### config.mk
export PLATFORM = asap7
export DESIGN_NAME = mc_control_fsm
export DESIGN_NICKNAME = d
export VERILOG_FILES = /design/src/rtl/riscv_ctrl_pkg.sv /design/src/rtl/alu_decoder.sv /design/src/rtl/mc_control_fsm.sv
export SDC_FILE = /design/constraint.sdc
export NUM_CORES = 1
export LEC_CHECK = 0
export BUFFER_PORTS_ARGS = -buffer_cell BUFx4_ASAP7_75t_R
export CAP_MARGIN = 20
export CORE_MARGIN = 2
export CORE_UTILIZATION = 51
export CORNER = BC
export CTS_CLUSTER_DIAMETER = 8
export DETAILED_ROUTE_END_ITERATION = 10
export GPL_ROUTABILITY_DRIVEN = 0
export MAX_ROUTING_LAYER = M5
export PLACE_DENSITY = 0.85
export SLEW_MARGIN = 20
export SYNTH_ARGS = -nofsm -noshare
export SYNTH_HDL_FRONTEND = slang
export SYNTH_SLANG_ARGS = --single-unit
### constraint.sdc
# times in ps, capacitances in fF
create_clock -name clk -period 362 [get_ports clk]
set_input_delay 36.2 -clock clk [delete_from_list [all_inputs] [get_ports clk]]
set_output_delay 36.2 -clock clk [all_outputs]
set_load 2 [all_outputs]
### src/rtl/riscv_ctrl_pkg.sv
// ---------------------------------------------------------------------------
// riscv_ctrl_pkg
// Shared definitions for the multi-cycle RV32I control path: the controller
// state enum, the opcode constants the controller decodes, and the select
// encodings driven onto the datapath muxes (ResultSrc, ALUSrcA, ALUSrcB),
// the ALU operation codes and the ImmSrc codes. The immediate extender
// imports the same ImmSrc constants so both sides agree on the format code.
// ---------------------------------------------------------------------------
package riscv_ctrl_pkg;

   // Controller states, one per datapath clock.
   typedef enum logic [3:0] {
      S_FETCH    = 4'd0,
      S_DECODE   = 4'd1,
      S_MEMADR   = 4'd2,
      S_MEMREAD  = 4'd3,
      S_MEMWB    = 4'd4,
      S_MEMWRITE = 4'd5,
      S_EXECR    = 4'd6,
      S_EXECI    = 4'd7,
      S_ALUWB    = 4'd8,
      S_BRANCH   = 4'd9,
      S_JAL      = 4'd10,
      S_LUI      = 4'd11
   } state_e;

   // ALU operation class handed to the ALU decoder.
   typedef enum logic [1:0] {
      ALUOP_ADD   = 2'b00,
      ALUOP_SUB   = 2'b01,
      ALUOP_FUNCT = 2'b10
   } aluop_e;

   // Opcodes (instr[6:0]).
   localparam logic [6:0] OP_LOAD   = 7'b0000011;
   localparam logic [6:0] OP_STORE  = 7'b0100011;
   localparam logic [6:0] OP_RTYPE  = 7'b0110011;
   localparam logic [6:0] OP_ITYPE  = 7'b0010011;
   localparam logic [6:0] OP_BRANCH = 7'b1100011;
   localparam logic [6:0] OP_JAL    = 7'b1101111;
   localparam logic [6:0] OP_JALR   = 7'b1100111;
   localparam logic [6:0] OP_LUI    = 7'b0110111;

   // ImmSrc codes for the immediate extender.
   localparam logic [2:0] IMM_I = 3'b000;
   localparam logic [2:0] IMM_S = 3'b001;
   localparam logic [2:0] IMM_B = 3'b010;
   localparam logic [2:0] IMM_J = 3'b011;
   localparam logic [2:0] IMM_U = 3'b100;

   // ALUControl codes.
   localparam logic [2:0] ALU_ADD = 3'b000;
   localparam logic [2:0] ALU_SUB = 3'b001;
   localparam logic [2:0] ALU_AND = 3'b010;
   localparam logic [2:0] ALU_OR  = 3'b011;
   localparam logic [2:0] ALU_SLT = 3'b101;

   // ResultSrc codes.
   localparam logic [1:0] RES_ALUOUT    = 2'b00;
   localparam logic [1:0] RES_DATA      = 2'b01;
   localparam logic [1:0] RES_ALURESULT = 2'b10;

   // ALUSrcA codes.
   localparam logic [1:0] SRCA_PC    = 2'b00;
   localparam logic [1:0] SRCA_OLDPC = 2'b01;
   localparam logic [1:0] SRCA_RS1   = 2'b10;
   localparam logic [1:0] SRCA_ZERO  = 2'b11;

   // ALUSrcB codes.
   localparam logic [1:0] SRCB_RS2    = 2'b00;
   localparam logic [1:0] SRCB_IMMEXT = 2'b01;
   localparam logic [1:0] SRCB_FOUR   = 2'b10;

   // Immediate format chosen from the opcode alone. jalr shares the I
   // format even though the controller does not execute it.
   function automatic logic [2:0] imm_src_of(input logic [6:0] op);
      logic [2:0] imm;
      case (op)
         OP_LOAD, OP_ITYPE, OP_JALR: imm = IMM_I;
         OP_STORE:                   imm = IMM_S;
         OP_BRANCH:                  imm = IMM_B;
         OP_JAL:                     imm = IMM_J;
         OP_LUI:                     imm = IMM_U;
         default:                    imm = IMM_I;
      endcase
      return imm;
   endfunction

endpackage

### src/rtl/alu_decoder.sv
// ---------------------------------------------------------------------------
// alu_decoder
// Combinational ALU operation decode.
//   aluop      in  2  operation class: add, sub, or decode from funct fields
//   funct3     in  3  instr[14:12]
//   funct7b5   in  1  instr[30]
//   op5        in  1  instr[5], 1 for R-type, 0 for I-type ALU
//   alu_control out 3 ALUControl code
// ---------------------------------------------------------------------------
module alu_decoder
   import riscv_ctrl_pkg::*;
(
   input  aluop_e     aluop,
   input  logic [2:0] funct3,
   input  logic       funct7b5,
   input  logic       op5,
   output logic [2:0] alu_control
);

   // Map operation class and funct fields onto an ALU code.
   always_comb begin
      alu_control = ALU_ADD;
      case (aluop)
         ALUOP_ADD: alu_control = ALU_ADD;
         ALUOP_SUB: alu_control = ALU_SUB;
         ALUOP_FUNCT: begin
            case (funct3)
               // instr[30] is immediate data for addi, so only R-type
               // may select sub.
               3'b000:  alu_control = (op5 && funct7b5) ? ALU_SUB : ALU_ADD;
               3'b010:  alu_control = ALU_SLT;
               3'b110:  alu_control = ALU_OR;
               3'b111:  alu_control = ALU_AND;
               default: alu_control = ALU_ADD;
            endcase
         end
         default: alu_control = ALU_ADD;
      endcase
   end

endmodule

### src/rtl/mc_control_fsm.sv
// ---------------------------------------------------------------------------
// mc_control_fsm
// Main controller of the multi-cycle RV32I core. Walks the shared datapath
// through fetch, decode and the per-class execute/memory/writeback states,
// one state per clock, and drives every datapath select and enable.
//   clk        in  1  rising-edge clock
//   rst        in  1  synchronous active-high reset
//   op         in  7  instr[6:0]
//   funct3     in  3  instr[14:12]
//   funct7b5   in  1  instr[30]
//   zero       in  1  ALU zero flag
//   PCWrite, AdrSrc, MemWrite, IRWrite, RegWrite      out 1 enables/selects
//   ResultSrc, ALUSrcA, ALUSrcB                       out 2 mux selects
//   ALUControl out 3  ALU operation
//   ImmSrc     out 3  immediate format (decoded from op only)
//   illegal    out 1  one-cycle pulse on an unsupported opcode in decode
// ---------------------------------------------------------------------------
module mc_control_fsm
   import riscv_ctrl_pkg::*;
#(
   parameter state_e RESET_STATE = S_FETCH
)
(
   input  logic       clk,
   input  logic       rst,
   input  logic [6:0] op,
   input  logic [2:0] funct3,
   input  logic       funct7b5,
   input  logic       zero,
   output logic       PCWrite,
   output logic       AdrSrc,
   output logic       MemWrite,
   output logic       IRWrite,
   output logic [1:0] ResultSrc,
   output logic [1:0] ALUSrcA,
   output logic [1:0] ALUSrcB,
   output logic [2:0] ALUControl,
   output logic [2:0] ImmSrc,
   output logic       RegWrite,
   output logic       illegal
);

   state_e     state_q;
   state_e     state_d;
   aluop_e     aluop_s;
   logic       pc_write_s;
   logic       adr_src_s;
   logic       mem_write_s;
   logic       ir_write_s;
   logic       reg_write_s;
   logic       illegal_s;
   logic [1:0] result_src_s;
   logic [1:0] alu_src_a_s;
   logic [1:0] alu_src_b_s;

   // State register with synchronous reset.
   always_ff @(posedge clk) begin
      if (rst) begin
         state_q <= RESET_STATE;
      end else begin
         state_q <= state_d;
      end
   end

   // Next-state and per-state output decode.
   always_comb begin
      state_d      = S_FETCH;
      aluop_s      = ALUOP_ADD;
      pc_write_s   = 1'b0;
      adr_src_s    = 1'b0;
      mem_write_s  = 1'b0;
      ir_write_s   = 1'b0;
      reg_write_s  = 1'b0;
      illegal_s    = 1'b0;
      result_src_s = RES_ALUOUT;
      alu_src_a_s  = SRCA_PC;
      alu_src_b_s  = SRCB_RS2;

      case (state_q)
         S_FETCH: begin
            // PC+4 goes straight from the ALU into PC.
            ir_write_s   = 1'b1;
            pc_write_s   = 1'b1;
            alu_src_a_s  = SRCA_PC;
            alu_src_b_s  = SRCB_FOUR;
            result_src_s = RES_ALURESULT;
            state_d      = S_DECODE;
         end
         S_DECODE: begin
            // OldPC + ImmExt lands in ALUOut for a later branch/jal.
            alu_src_a_s = SRCA_OLDPC;
            alu_src_b_s = SRCB_IMMEXT;
            case (op)
               OP_LOAD, OP_STORE: state_d = S_MEMADR;
               OP_RTYPE:          state_d = S_EXECR;
               OP_ITYPE:          state_d = S_EXECI;
               OP_BRANCH:         state_d = S_BRANCH;
               OP_JAL:            state_d = S_JAL;
               OP_LUI:            state_d = S_LUI;
               default: begin
                  illegal_s = 1'b1;
                  state_d   = S_FETCH;
               end
            endcase
         end
         S_MEMADR: begin
            alu_src_a_s = SRCA_RS1;
            alu_src_b_s = SRCB_IMMEXT;
            // Only lw and sw reach here; op[5] separates them.
            state_d     = op[5] ? S_MEMWRITE : S_MEMREAD;
         end
         S_MEMREAD: begin
            adr_src_s    = 1'b1;
            result_src_s = RES_ALUOUT;
            state_d      = S_MEMWB;
         end
         S_MEMWB: begin
            result_src_s = RES_DATA;
            reg_write_s  = 1'b1;
            state_d      = S_FETCH;
         end
         S_MEMWRITE: begin
            adr_src_s    = 1'b1;
            result_src_s = RES_ALUOUT;
            mem_write_s  = 1'b1;
            state_d      = S_FETCH;
         end
         S_EXECR: begin
            alu_src_a_s = SRCA_RS1;
            alu_src_b_s = SRCB_RS2;
            aluop_s     = ALUOP_FUNCT;
            state_d     = S_ALUWB;
         end
         S_EXECI: begin
            alu_src_a_s = SRCA_RS1;
            alu_src_b_s = SRCB_IMMEXT;
            aluop_s     = ALUOP_FUNCT;
            state_d     = S_ALUWB;
         end
         S_ALUWB: begin
            result_src_s = RES_ALUOUT;
            reg_write_s  = 1'b1;
            state_d      = S_FETCH;
         end
         S_BRANCH: begin
            // rs1 - rs2 sets zero; ALUOut still holds the target for PC.
            alu_src_a_s  = SRCA_RS1;
            alu_src_b_s  = SRCB_RS2;
            aluop_s      = ALUOP_SUB;
            result_src_s = RES_ALUOUT;
            case (funct3)
               3'b000:  pc_write_s = zero;
               3'b001:  pc_write_s = ~zero;
               default: pc_write_s = 1'b0;
            endcase
            state_d = S_FETCH;
         end
         S_JAL: begin
            // Target from ALUOut into PC while OldPC+4 forms the link value.
            alu_src_a_s  = SRCA_OLDPC;
            alu_src_b_s  = SRCB_FOUR;
            result_src_s = RES_ALUOUT;
            pc_write_s   = 1'b1;
            state_d      = S_ALUWB;
         end
         S_LUI: begin
            // 0 + U-immediate.
            alu_src_a_s = SRCA_ZERO;
            alu_src_b_s = SRCB_IMMEXT;
            state_d     = S_ALUWB;
         end
         default: begin
            state_d = S_FETCH;
         end
      endcase
   end

   alu_decoder u_alu_decoder (
      .aluop       (aluop_s),
      .funct3      (funct3),
      .funct7b5    (funct7b5),
      .op5         (op[5]),
      .alu_control (ALUControl)
   );

   // Architectural side effects are suppressed for as long as rst is held,
   // even before the state register has been forced to fetch.
   assign PCWrite   = pc_write_s  & ~rst;
   assign MemWrite  = mem_write_s & ~rst;
   assign IRWrite   = ir_write_s  & ~rst;
   assign RegWrite  = reg_write_s & ~rst;
   assign illegal   = illegal_s   & ~rst;
   assign AdrSrc    = adr_src_s;
   assign ResultSrc = result_src_s;
   assign ALUSrcA   = alu_src_a_s;
   assign ALUSrcB   = alu_src_b_s;
   assign ImmSrc    = imm_src_of(op);

endmodule
==> results of run 1 <==
[layout make-up]
type	instances	area share (%)
Tap cell	28	6.56
Timing Repair Buffer	31	25.4
Multi-Input combinational cell	66	53.3
Clock buffer	3	1.76
Sequential cell	4	9.37
Inverter	10	3.63
[Yosys cell counts (all sizes together)]
cell	instances	share of area (%)
AND5	3	4.0
XNOR2	1	1.8
XOR2	2	3.7
OA211	3	4.0
INV	10	5.1
AOI21	2	2.7
OR2	1	1.0
OR5	1	1.3
DFFHQN	4	13
NOR2	8	8.0
AO32	2	2.7
NAND2	4	4.0
AND4	8	9.8
AO21	4	4.0
OR4	3	3.5
AND3	11	11
OAI21	1	1.3
AND2	6	6.0
OA21	5	5.8
OR3	1	1.0
BUF	5	6.0
[tightest hold or removal path: stages]
cell and delay [ps]:
BUFx4 18, OA21x2 17, AOI21x1 6
[report_power, final]
group | switching, W | internal, W
sequential | 0.00000151 | 0.0000173
combinational | 0.0000105 | 0.0000149
clock | 0.00000690 | 0.0000109
total | 0.0000189 | 0.0000431
[per-layer routing]
layer  GRT usage (%)  up-vias  wire [µm]
M7                 -        -          0
M6                 -        0          0
M2              8.33      430         84
M3              8.85       49        111
M4              3.41       19         32
M5              1.48        0         11
M1                 -      368          -
[cells in the final DEF (no fill, tap or decap), drive strengths merged]
cell type | synthesis | final
AND2 | 6 | 6
AND3 | 11 | 11
AND4 | 8 | 8
AND5 | 3 | 3
AO21 | 4 | 4
AO32 | 2 | 2
AOI21 | 2 | 2
BUF | 5 | 34
DFFHQN | 4 | 4
INV | 10 | 10
NAND2 | 4 | 4
NOR2 | 8 | 8
OA21 | 5 | 5
OA211 | 3 | 3
OAI21 | 1 | 1
OR2 | 1 | 1
OR3 | 1 | 1
OR4 | 3 | 3
OR5 | 1 | 1
XNOR2 | 1 | 1
XOR2 | 2 | 2
[metrics by stage]
step	worst slack (ps)	hold slack, ps	total power (W)	instance area (µm²)	util [%]
after floorplan	196	47.0	0.0000320	8.78	-
after global placement	147	64.3	0.0000445	12.2	79.9
after CTS	117	41.9	0.0000621	12.5	81.3
final	116	42.4	0.0000620	12.5	81.3
after global routing	110	42.8	0.0000639	12.5	81.3
after detailed placement	145	65.6	0.0000447	12.2	79.9
[cells by family after synthesis]
group                     Yosys count
AOI/OAI and AO/OA                  17
xor gates and xnor gates            3
and+or+nand+nor                    46
DFF                                 4
buffers and inverters              15
[path summary, 6_finish.rpt]
path	to	depth (start not counted)	start	slack [ps]
worst max register to register	state_q[3]	4	state_q[0]	191
worst min-delay path	state_q[0]	3	op[5]	42
worst max-delay path	illegal	5	state_q[0]	116
worst min register to register	state_q[0]	2	state_q[1]	66
==> metrics.md, run 1 <==
| Metric | Value |
|---|---|
| DRT Pass-1 Iters | `3` |
| Yosys warnings | `1` |
| Dpl hpwl | `210 µm` |
| Synthesis-to-finish area growth | `41.9%` |
| Crit path DAT | `210 ps` |
| Crit path required time | `326 ps` |
| Total Nets Final | `130` |
| Die Span X | `8.15 µm` |
| Largest family of logic cells by synthesized area | `simple AND/OR/NAND/NOR gates` |
| Mapped Area | `8.78 µm²` |
| Placed Cells | `139` |
| RSZ-0062 raised after global routing | `false` |
| Register area | `1.17 µm²` |
| Clock sink count | `4` |
| I/O pins | `32` |
| Power per cell area | `4980 nW/µm²` |
| Crit path kind | `reg -> out` |
| Starting Density | `57.3%` |
| Registers with the most flip-flops | `state_q: 4 flops` |
| Final Setup Violations | `0` |
| Max Clock Skew | `1.17 ps` |
| Vias per cell | `6.10` |
| WP buf/inv | `2` |
| CTS Hold Bufs | `0` |
| Largest net degree at the start of global routing | `15` |
| Cts bufs inserted | `3` |
| Root Driver | `BUFx2` |
| Fillcell total | `91` |
| CP Cell Sequence | `INVx1 -> AND2x2 -> AND3x1 -> AND4x2 -> BUFx4` |
| Antenna Nets Post-Route | `0` |
| Biggest register | `state_q` |
| Simple-gate share of the synthesized area | `49.7%` |
| CP startpoint kind | `flop` |
| Non-Filler Instances | `142` |
| Share of post-route cells with drive strength above 1 | `50.0%` |
| Post-CTS Setup Bufs | `0` |
| Crit share post-route | `67.9%` |
| Status | `finished clean` |
| Core area | `15.3 µm²` |
| Sum Neg Setup Slack | `0 ps` |
| CP top delay family | `simple AND/OR/NAND/NOR gates` |
| Inserted Diodes | `0` |
| CTS tree | `built` |
| Max reg flops | `4` |
| Fmax achieved | `4070 MHz` |
| Max_slew headroom | `75.6%` |
| Clk slew on worst S/H paths | `8 ps` |
| Vias | `866` |
| Slowest-stage cell, CP | `DFFHQNx1` |
| H-tree depth | `1` |
| Leak | `8.79 nW` |
| Vias in the first global route | `907` |
| Die ar. | `66.4 µm²` |
| WL/cell | `1.68 µm` |
| Site row count | `14` |
| Port buffer count | `31` |
| Worst VDD drop | `2.31 mV` |
| Post-synthesis register bit count | `4` |
| Multi-input logic area | `6.63 µm²` |
| Hold Path Class | `in -> reg` |
| Post_cts resized | `0` |
| Worst-margin pin slew | `78.2 ps` |
| Final Hold Fails | `0` |
| Synth cell types | `26` |
| Total global-route track usage | `5.87%` |
| Final min period | `246 ps` |
| 1st-iter DRT viols | `32` |
| Mapped Nets | `99` |
| Global-route wire length before repair | `396 µm` |
| Max Slew Vio Count | `0` |
| Max incr delay on CP | `60 ps` |
| Final wirelength | `239 µm` |
| MaxCap Viol Count | `0` |
| GR Overflow Total | `0` |
| Syn Inst Count | `85` |
| Syn Area/Cell | `0.103 µm²` |
| Post-route DRC | `0` |
| Adder-Cell Fraction of Synth Area | `0%` |
| Sequential area share after synthesis | `13.3%` |
| Die Y | `8.15 µm` |
| Setup crit end kind | `output port` |
| Worst Path Max Fanout | `11` |
| XOR/XNOR share of the synthesized area | `5.48%` |
| CTS max path bufs | `2` |
| Compound-Gate Fraction of Synth Area | `20.4%` |
| Clk Latency, worst-skew pair | `25 ps` |
(Power assumes the default switching activity.)
==> inputs of run 2 (changes only) <==
--- a/config.mk
+++ b/config.mk
@@ -5,16 +5,18 @@
 export SDC_FILE = /design/constraint.sdc
 export NUM_CORES = 1
 export LEC_CHECK = 0
+export ABC_AREA = 1
 export BUFFER_PORTS_ARGS = -buffer_cell BUFx4_ASAP7_75t_R
 export CAP_MARGIN = 20
+export CORE_ASPECT_RATIO = 1.1
 export CORE_MARGIN = 2
-export CORE_UTILIZATION = 51
+export CORE_UTILIZATION = 49
 export CORNER = BC
 export CTS_CLUSTER_DIAMETER = 8
 export DETAILED_ROUTE_END_ITERATION = 10
 export GPL_ROUTABILITY_DRIVEN = 0
 export MAX_ROUTING_LAYER = M5
-export PLACE_DENSITY = 0.85
+export PLACE_DENSITY = 0.81
 export SLEW_MARGIN = 20
 export SYNTH_ARGS = -nofsm -noshare
 export SYNTH_HDL_FRONTEND = slang
==> constraint.sdc (replaced) <==
# times in ps, capacitances in fF
create_clock -name clk -period 250 [get_ports clk]
set_input_delay 25 -clock clk [delete_from_list [all_inputs] [get_ports clk]]
set_output_delay 25 -clock clk [all_outputs]
set_load 2 [all_outputs]
==> run 2 against run 1 <==
First-iteration DRC count shrank 47%. Routed wire length decreased by 4.2%. Register-to-register slack lost 84 ps. Flip-flop and latch count is the same. Sequential power increased by 38%. Final cell count increased by 13%. Core utilization decreased by 4.7 points. Critical path depth unchanged.
==> metrics.md, run 2 <==
| Metric | Value |
|---|---|
| RSZ-0062 raised after global routing | `false` |
| Cell area after layout | `13.9 µm²` |
| Status | `finished clean` |
| Die Span X | `8.28 µm` |
| Global-route wire length before repair | `381 µm` |
| Antenna Nets Post-Route | `0` |
| Share of post-route cells with drive strength above 1 | `47.3%` |
| M3 WL | `121 µm` |
| Sum Neg Setup Slack | `0 ps` |
| Biggest register | `state_q` |
| Site row count | `16` |
| Post-CTS Setup Bufs | `0` |
| Synthesis-to-finish area growth | `41.0%` |
| Root Driver | `BUFx2` |
| Vias in the first global route | `946` |
| Max incr delay on CP | `46 ps` |
| Asr flop ratio synth | `0%` |
| GR Overflow Total | `0` |
| Post_cts resized | `0` |
| CP top delay family | `simple AND/OR/NAND/NOR gates` |
| Post-route DRC | `0` |
| Clk slew on worst S/H paths | `8 ps` |
| CTS tree | `built` |
| Setup crit end kind | `output port` |
| Largest net degree at the start of global routing | `10` |
| Worst Path Max Fanout | `6` |
| Worst VDD drop | `2.10 mV` |
| Worst-margin pin slew | `59.7 ps` |
| Most common cell in the netlist | `NAND2x1` |
| Registers with the most flip-flops | `state_q: 4 flops` |
| Max Clock Skew | `1.63 ps` |
| Vias per cell | `5.30` |
| Die Y | `8.71 µm` |
| Syn Area/Cell | `0.102 µm²` |
| Total Nets Final | `145` |
| Final Setup Violations | `0` |
| Max_slew headroom | `81.3%` |
| Slowest-stage cell, CP | `DFFHQNx1` |
| CP Cell Sequence | `INVx1 -> AND3x4 -> AND3x1 -> AND2x4 -> BUFx4` |
| Placed inst area | `13.7 µm²` |
| Mapped Area | `9.89 µm²` |
| Commonest non-fill, non-tap cell in the layout | `BUFx4` |
| Final Hold Fails | `0` |
| WP buf/inv | `2` |
| Largest area contributor in the netlist | `NAND2x1` |
| Inserted Diodes | `0` |
| Max reg flops | `4` |
| CTS Hold Bufs | `0` |
| Final min period | `201 ps` |
| Total global-route track usage | `5.45%` |
| Wl on M2 | `69 µm` |
| Port buffer count | `31` |
| Vias | `854` |
| Cts bufs inserted | `3` |
| Yosys warnings | `1` |
| Sequential area share after synthesis | `11.8%` |
| Post-synthesis register bit count | `4` |
| Final wirelength | `229 µm` |
| Starting Density | `54.3%` |
| Most frequent cells in the layout | `BUFx4, NAND2x1, NOR2x1, INVx1, AND3x1` |
| Clk Latency, worst-skew pair | `26 ps` |
| Leak | `9.88 nW` |
| Die ar. | `72.1 µm²` |
| Fmax achieved | `4970 MHz` |
| Dpl hpwl | `216 µm` |
| DRT Pass-1 Iters | `3` |
| Post-synth top area share | `14.2%` |
| I/O pins | `32` |
| Crit path kind | `reg -> out` |
| Max Slew Vio Count | `0` |
| Synth cell types | `25` |
| Core area | `18.2 µm²` |
| WL/cell | `1.42 µm` |
| Syn Inst Count | `97` |
| 1st-iter DRT viols | `17` |
| Crit share post-route | `80.6%` |
| M4 WL | `17 µm` |
| CTS max path bufs | `2` |
| H-tree depth | `1` |
| CP startpoint kind | `flop` |
| Largest cells by area after synthesis | `NAND2x1, DFFHQNx1, NOR2x1` |
| Clock sink count | `4` |
| Mapped Nets | `111` |
| Crit path DAT | `176 ps` |
| Synth top cells by count | `NAND2x1, NOR2x1, INVx1` |
| Ys flop type | `DFFHQNx1` |
| MaxCap Viol Count | `0` |
| Hold Path Class | `in -> reg` |
| Crit path required time | `225 ps` |
| Power per cell area | `6770 nW/µm²` |
## run 2: kinds of logic (layout without fill, tap and decap cells)
| family | after synthesis | after routing | share of synthesized area, % |
|---|---|---|---|
| compound gates | 19 | 19 | 20.9 |
| buf+inv | 21 | 53 | 12.7 |
| simple gates | 53 | 53 | 54.6 |
| flops | 4 | 4 | 11.8 |
## run 2: per-stage QoR
| stage | instances | setup WS, ps | util [%] | power [W] | hold WS [ps] |
|---|---|---|---|---|---|
| floorplan | 97 | 98.7 | - | 0.0000500 | 36.3 |
| global placement | 158 | 78.3 | 75.4 | 0.0000687 | 56.8 |
| detailed placement | 158 | 77.3 | 75.4 | 0.0000691 | 56.9 |
| CTS | 161 | 48.2 | 76.6 | 0.0000955 | 28.1 |
| global route | 161 | 40.3 | 76.6 | 0.0000987 | 28.6 |
| finish | 161 | 48.6 | 76.6 | 0.0000943 | 29.1 |
## run 2: worst paths after layout
check / slack (ps) / start / to / depth (start not counted)
worst max-delay path: 49 / state_q[0] / illegal / 5
worst min-delay path: 29 / op[5] / state_q[0] / 3
worst max register to register: 106 / state_q[0] / state_q[3] / 5
worst min register to register: 63 / state_q[3] / state_q[1] / 3
## run 2: where the power goes
group | switching [W] | internal [W]
combinational | 0.0000205 | 0.0000217
clock | 0.0000104 | 0.0000158
sequential | 0.000000966 | 0.0000251
## run 2: final cells by class
class,instances,area [µm²]
Fill cell,117,4.26
Timing Repair Buffer,31,3.16
Clock buffer,3,0.219
Sequential cell,4,1.17
Inverter,19,0.991
Tap cell,32,0.933
Multi-Input combinational cell,72,7.46
## run 2: layer usage
metal	global-route usage (%)	vias to the layer above	share of wire, %
M7	-	-	0
M6	-	0	0
M5	3.33	0	9.6
M4	0.688	25	7.4
M3	9.13	50	53
M2	7.09	410	30
M1	-	369	-
## run 2: worst register-to-register path, stage by stage (launching register included)
cell and delay (ps):
DFFHQNx1 46, INVx1 25, AND3x4 28, AND2x2 17, OAI21x1 9, NAND2x1 8
==> inputs of run 3 (changes only) <==
--- a/config.mk
+++ b/config.mk
@@ -10,13 +10,13 @@
 export CAP_MARGIN = 20
 export CORE_ASPECT_RATIO = 1.1
 export CORE_MARGIN = 2
-export CORE_UTILIZATION = 49
+export CORE_UTILIZATION = 44
 export CORNER = BC
 export CTS_CLUSTER_DIAMETER = 8
 export DETAILED_ROUTE_END_ITERATION = 10
 export GPL_ROUTABILITY_DRIVEN = 0
 export MAX_ROUTING_LAYER = M5
-export PLACE_DENSITY = 0.81
+export PLACE_DENSITY = 0.77
 export SLEW_MARGIN = 20
 export SYNTH_ARGS = -nofsm -noshare
 export SYNTH_HDL_FRONTEND = slang
==> constraint.sdc (replaced) <==
# times in ps, capacitances in fF
create_clock -name clk -period 180 [get_ports clk]
set_input_delay 18 -clock clk [delete_from_list [all_inputs] [get_ports clk]]
set_output_delay 18 -clock clk [all_outputs]
set_load 2 [all_outputs]
==> run 3 against run 2 <==
The run now ends with negative setup slack unresolved. Clock skew is 0.88 ps lower. Sequential power is 37% higher. Highest routed layer unchanged. Core utilization is 1.2 points higher. Critical path type unchanged. Sequential share of layout area is 0.90 points lower. Design area is 13% higher. Register-to-register slack worse by 79 ps. First-iteration DRC count is 94% lower.
==> metrics.md, run 3 (synthesis results as in run 2) <==
| Metric | Value |
|---|---|
| Die Y | `8.97 µm` |
| Max reg flops | `4` |
| H-tree depth | `1` |
| Crit path depth | `7` |
| Crit path to | `PCWrite` |
| RSZ-0062 raised after global routing | `true` |
| CTS tree | `built` |
| Critical path origin | `state_q[2]` |
| Max Clock Skew | `0.751 ps` |
| Switching power | `0.0000469 W` |
| Biggest register | `state_q` |
| Power consumption | `0.000139 W` |
| Max_slew headroom | `87.7%` |
| WP buf/inv | `3` |
| Hold Path Class | `in -> reg` |
| Post-route DRC | `0` |
| GR Overflow Total | `0` |
| Vias | `938` |
| Clk Latency, worst-skew pair | `25 ps` |
| Fillcell total | `116` |
| CP startpoint kind | `flop` |
| CP Cell Sequence | `BUFx3 -> NAND2x2 -> INVx3 -> AND3x4 -> NAND3x1 -> AOI21x1 -> BUFx4f` |
| Cell Int Power | `0.0000924 W` |
| Clk slew on worst S/H paths | `8 ps` |
| Vias per cell | `5.33` |
| Crit path required time | `162 ps` |
| Final Setup Violations | `4` |
| Crit path kind | `reg -> out` |
| Root Driver | `BUFx2` |
| Starting Density | `48.6%` |
| Slowest-stage cell, CP | `DFFHQNx1` |
| DRT Pass-1 Iters | `2` |
| I/O pins | `32` |
| Core area | `20.3 µm²` |
| Port buffer count | `31` |
| Final Hold Fails | `0` |
| Final wirelength | `272 µm` |
| Register area | `1.18 µm²` |
| Vias in the first global route | `914` |
| Site row count | `17` |
| Reg2reg end | `state_q[3]` |
| Combinational power share | `48.4%` |
| Status | `finished, violations left` |
| Total Nets Final | `158` |
| Global-route wire length before repair | `404 µm` |
| Total global-route track usage | `5.40%` |
| Multi-input logic area | `7.70 µm²` |
| Placed inst area | `14.0 µm²` |
| Max incr delay on CP | `42 ps` |
| Max Slew Vio Count | `0` |
| Die ar. | `76.4 µm²` |
| Fmax achieved | `5440 MHz` |
| CTS max path bufs | `2` |
| Failing checks | `negative setup slack` |
| Registers with the most flip-flops | `state_q: 4 flops` |
| Synthesis-to-finish area growth | `59.9%` |
| Dpl hpwl | `217 µm` |
| Post-route worst setup slack | `-3.87 ps` |
| Worst r2r src | `state_q[3]` |
| Sequential power share | `25.6%` |
| Worst VDD drop | `3.15 mV` |
| Cts bufs inserted | `3` |
| Antenna Nets Post-Route | `0` |
| Setup crit end kind | `output port` |
| MaxCap Viol Count | `0` |
| Crit path DAT | `166 ps` |
| Cell area after layout | `15.8 µm²` |
| Largest net degree at the start of global routing | `7` |
| Power per cell area | `8820 nW/µm²` |
| Clock sink count | `4` |
| Crit share post-route | `102%` |
| WL/cell | `1.55 µm` |
| CP top delay family | `buffers and inverters` |
| Worst Path Max Fanout | `4` |
| Worst-margin pin slew | `39.5 ps` |
| Leak | `12.5 nW` |
| Reg-to-reg slack, setup | `27 ps` |
| Inserted Diodes | `0` |
| Die Span X | `8.52 µm` |
| 1st-iter DRT viols | `1` |
| Final hold slack | `23.4 ps` |
| Clock network power share | `26.0%` |
| Sw frac | `33.7%` |
| CTS Hold Bufs | `0` |
| Commonest non-fill, non-tap cell in the layout | `BUFx4` |
| Most frequent cells in the layout | `BUFx4, NAND2x1, NOR2x1, INVx1, BUFx4f` |
| R2R cell count | `7` |
| Final min period | `184 ps` |
| Share of post-route cells with drive strength above 1 | `55.6%` |
-- run 3: cell types whose count changed in the layout (fill, tap and decap cells not counted), sizes merged --
cell	previous run	this run
BUF	34	47
-- run 3: final cells by class --
class	count	share of cell area [%]
Clock buffer	3	1.38
Inverter	19	6.46
Multi-Input combinational cell	72	48.7
Sequential cell	4	7.47
Tap cell	34	6.27
Timing Repair Buffer	44	29.7
-- run 3: repair_timing --
| item | CTS | global route |
|---|---|---|
| setup buffers | 8 | 3 |
| pin swaps | 1 | 8 |
| resized for setup | 4 | 16 |
| endpoints found under the setup margin | 6 | 12 |
-- run 3: worst min-delay path by stage --
stage,from,endpoint,slack (ps),depth (start not counted)
floorplan,op[5],state_q[0],29,2
global route,op[5],state_q[0],24,3
finish,op[5],state_q[0],23,3
global placement,op[5],state_q[0],50,3
detailed placement,op[5],state_q[0],50,3
CTS,op[5],state_q[0],23,3
-- run 3: tightest hold or removal path, cell delays in order --
cell and delay (ps):
BUFx4 18, OAI21x1 6, OA21x2 16
-- run 3: power groups by stage --
stage | clock network (W) | registers, W | logic [W]
6_report | 0.0000362 | 0.0000357 | 0.0000675
5_1_grt | 0.0000381 | 0.0000357 | 0.0000702
4_1_cts | 0.0000363 | 0.0000357 | 0.0000644
3_5_place_dp | 0 | 0.0000363 | 0.0000611
3_3_place_gp | 0 | 0.0000362 | 0.0000604
2_1_floorplan | 0 | 0.0000366 | 0.0000329
-- run 3: per-stage QoR --
step           util (%)  TNS, ps  std cells  worst slack (ps)
2_1_floorplan         -        0         97              35.7
3_3_place_gp       68.7        0        162              17.8
3_5_place_dp       68.7        0        162              17.7
4_1_cts            74.7    -6.94        173             -3.30
5_1_grt            77.8    -39.8        176             -9.69
6_report           77.8    -4.66        176             -3.87
-- run 3: layer usage --
layer	track usage [%]	vias to the layer above	wire length, µm
M1	-	395	-
M2	8.01	475	97
M3	8.47	52	127
M4	1.50	16	28
M5	2.15	0	19
M6	-	0	0
M7	-	-	0
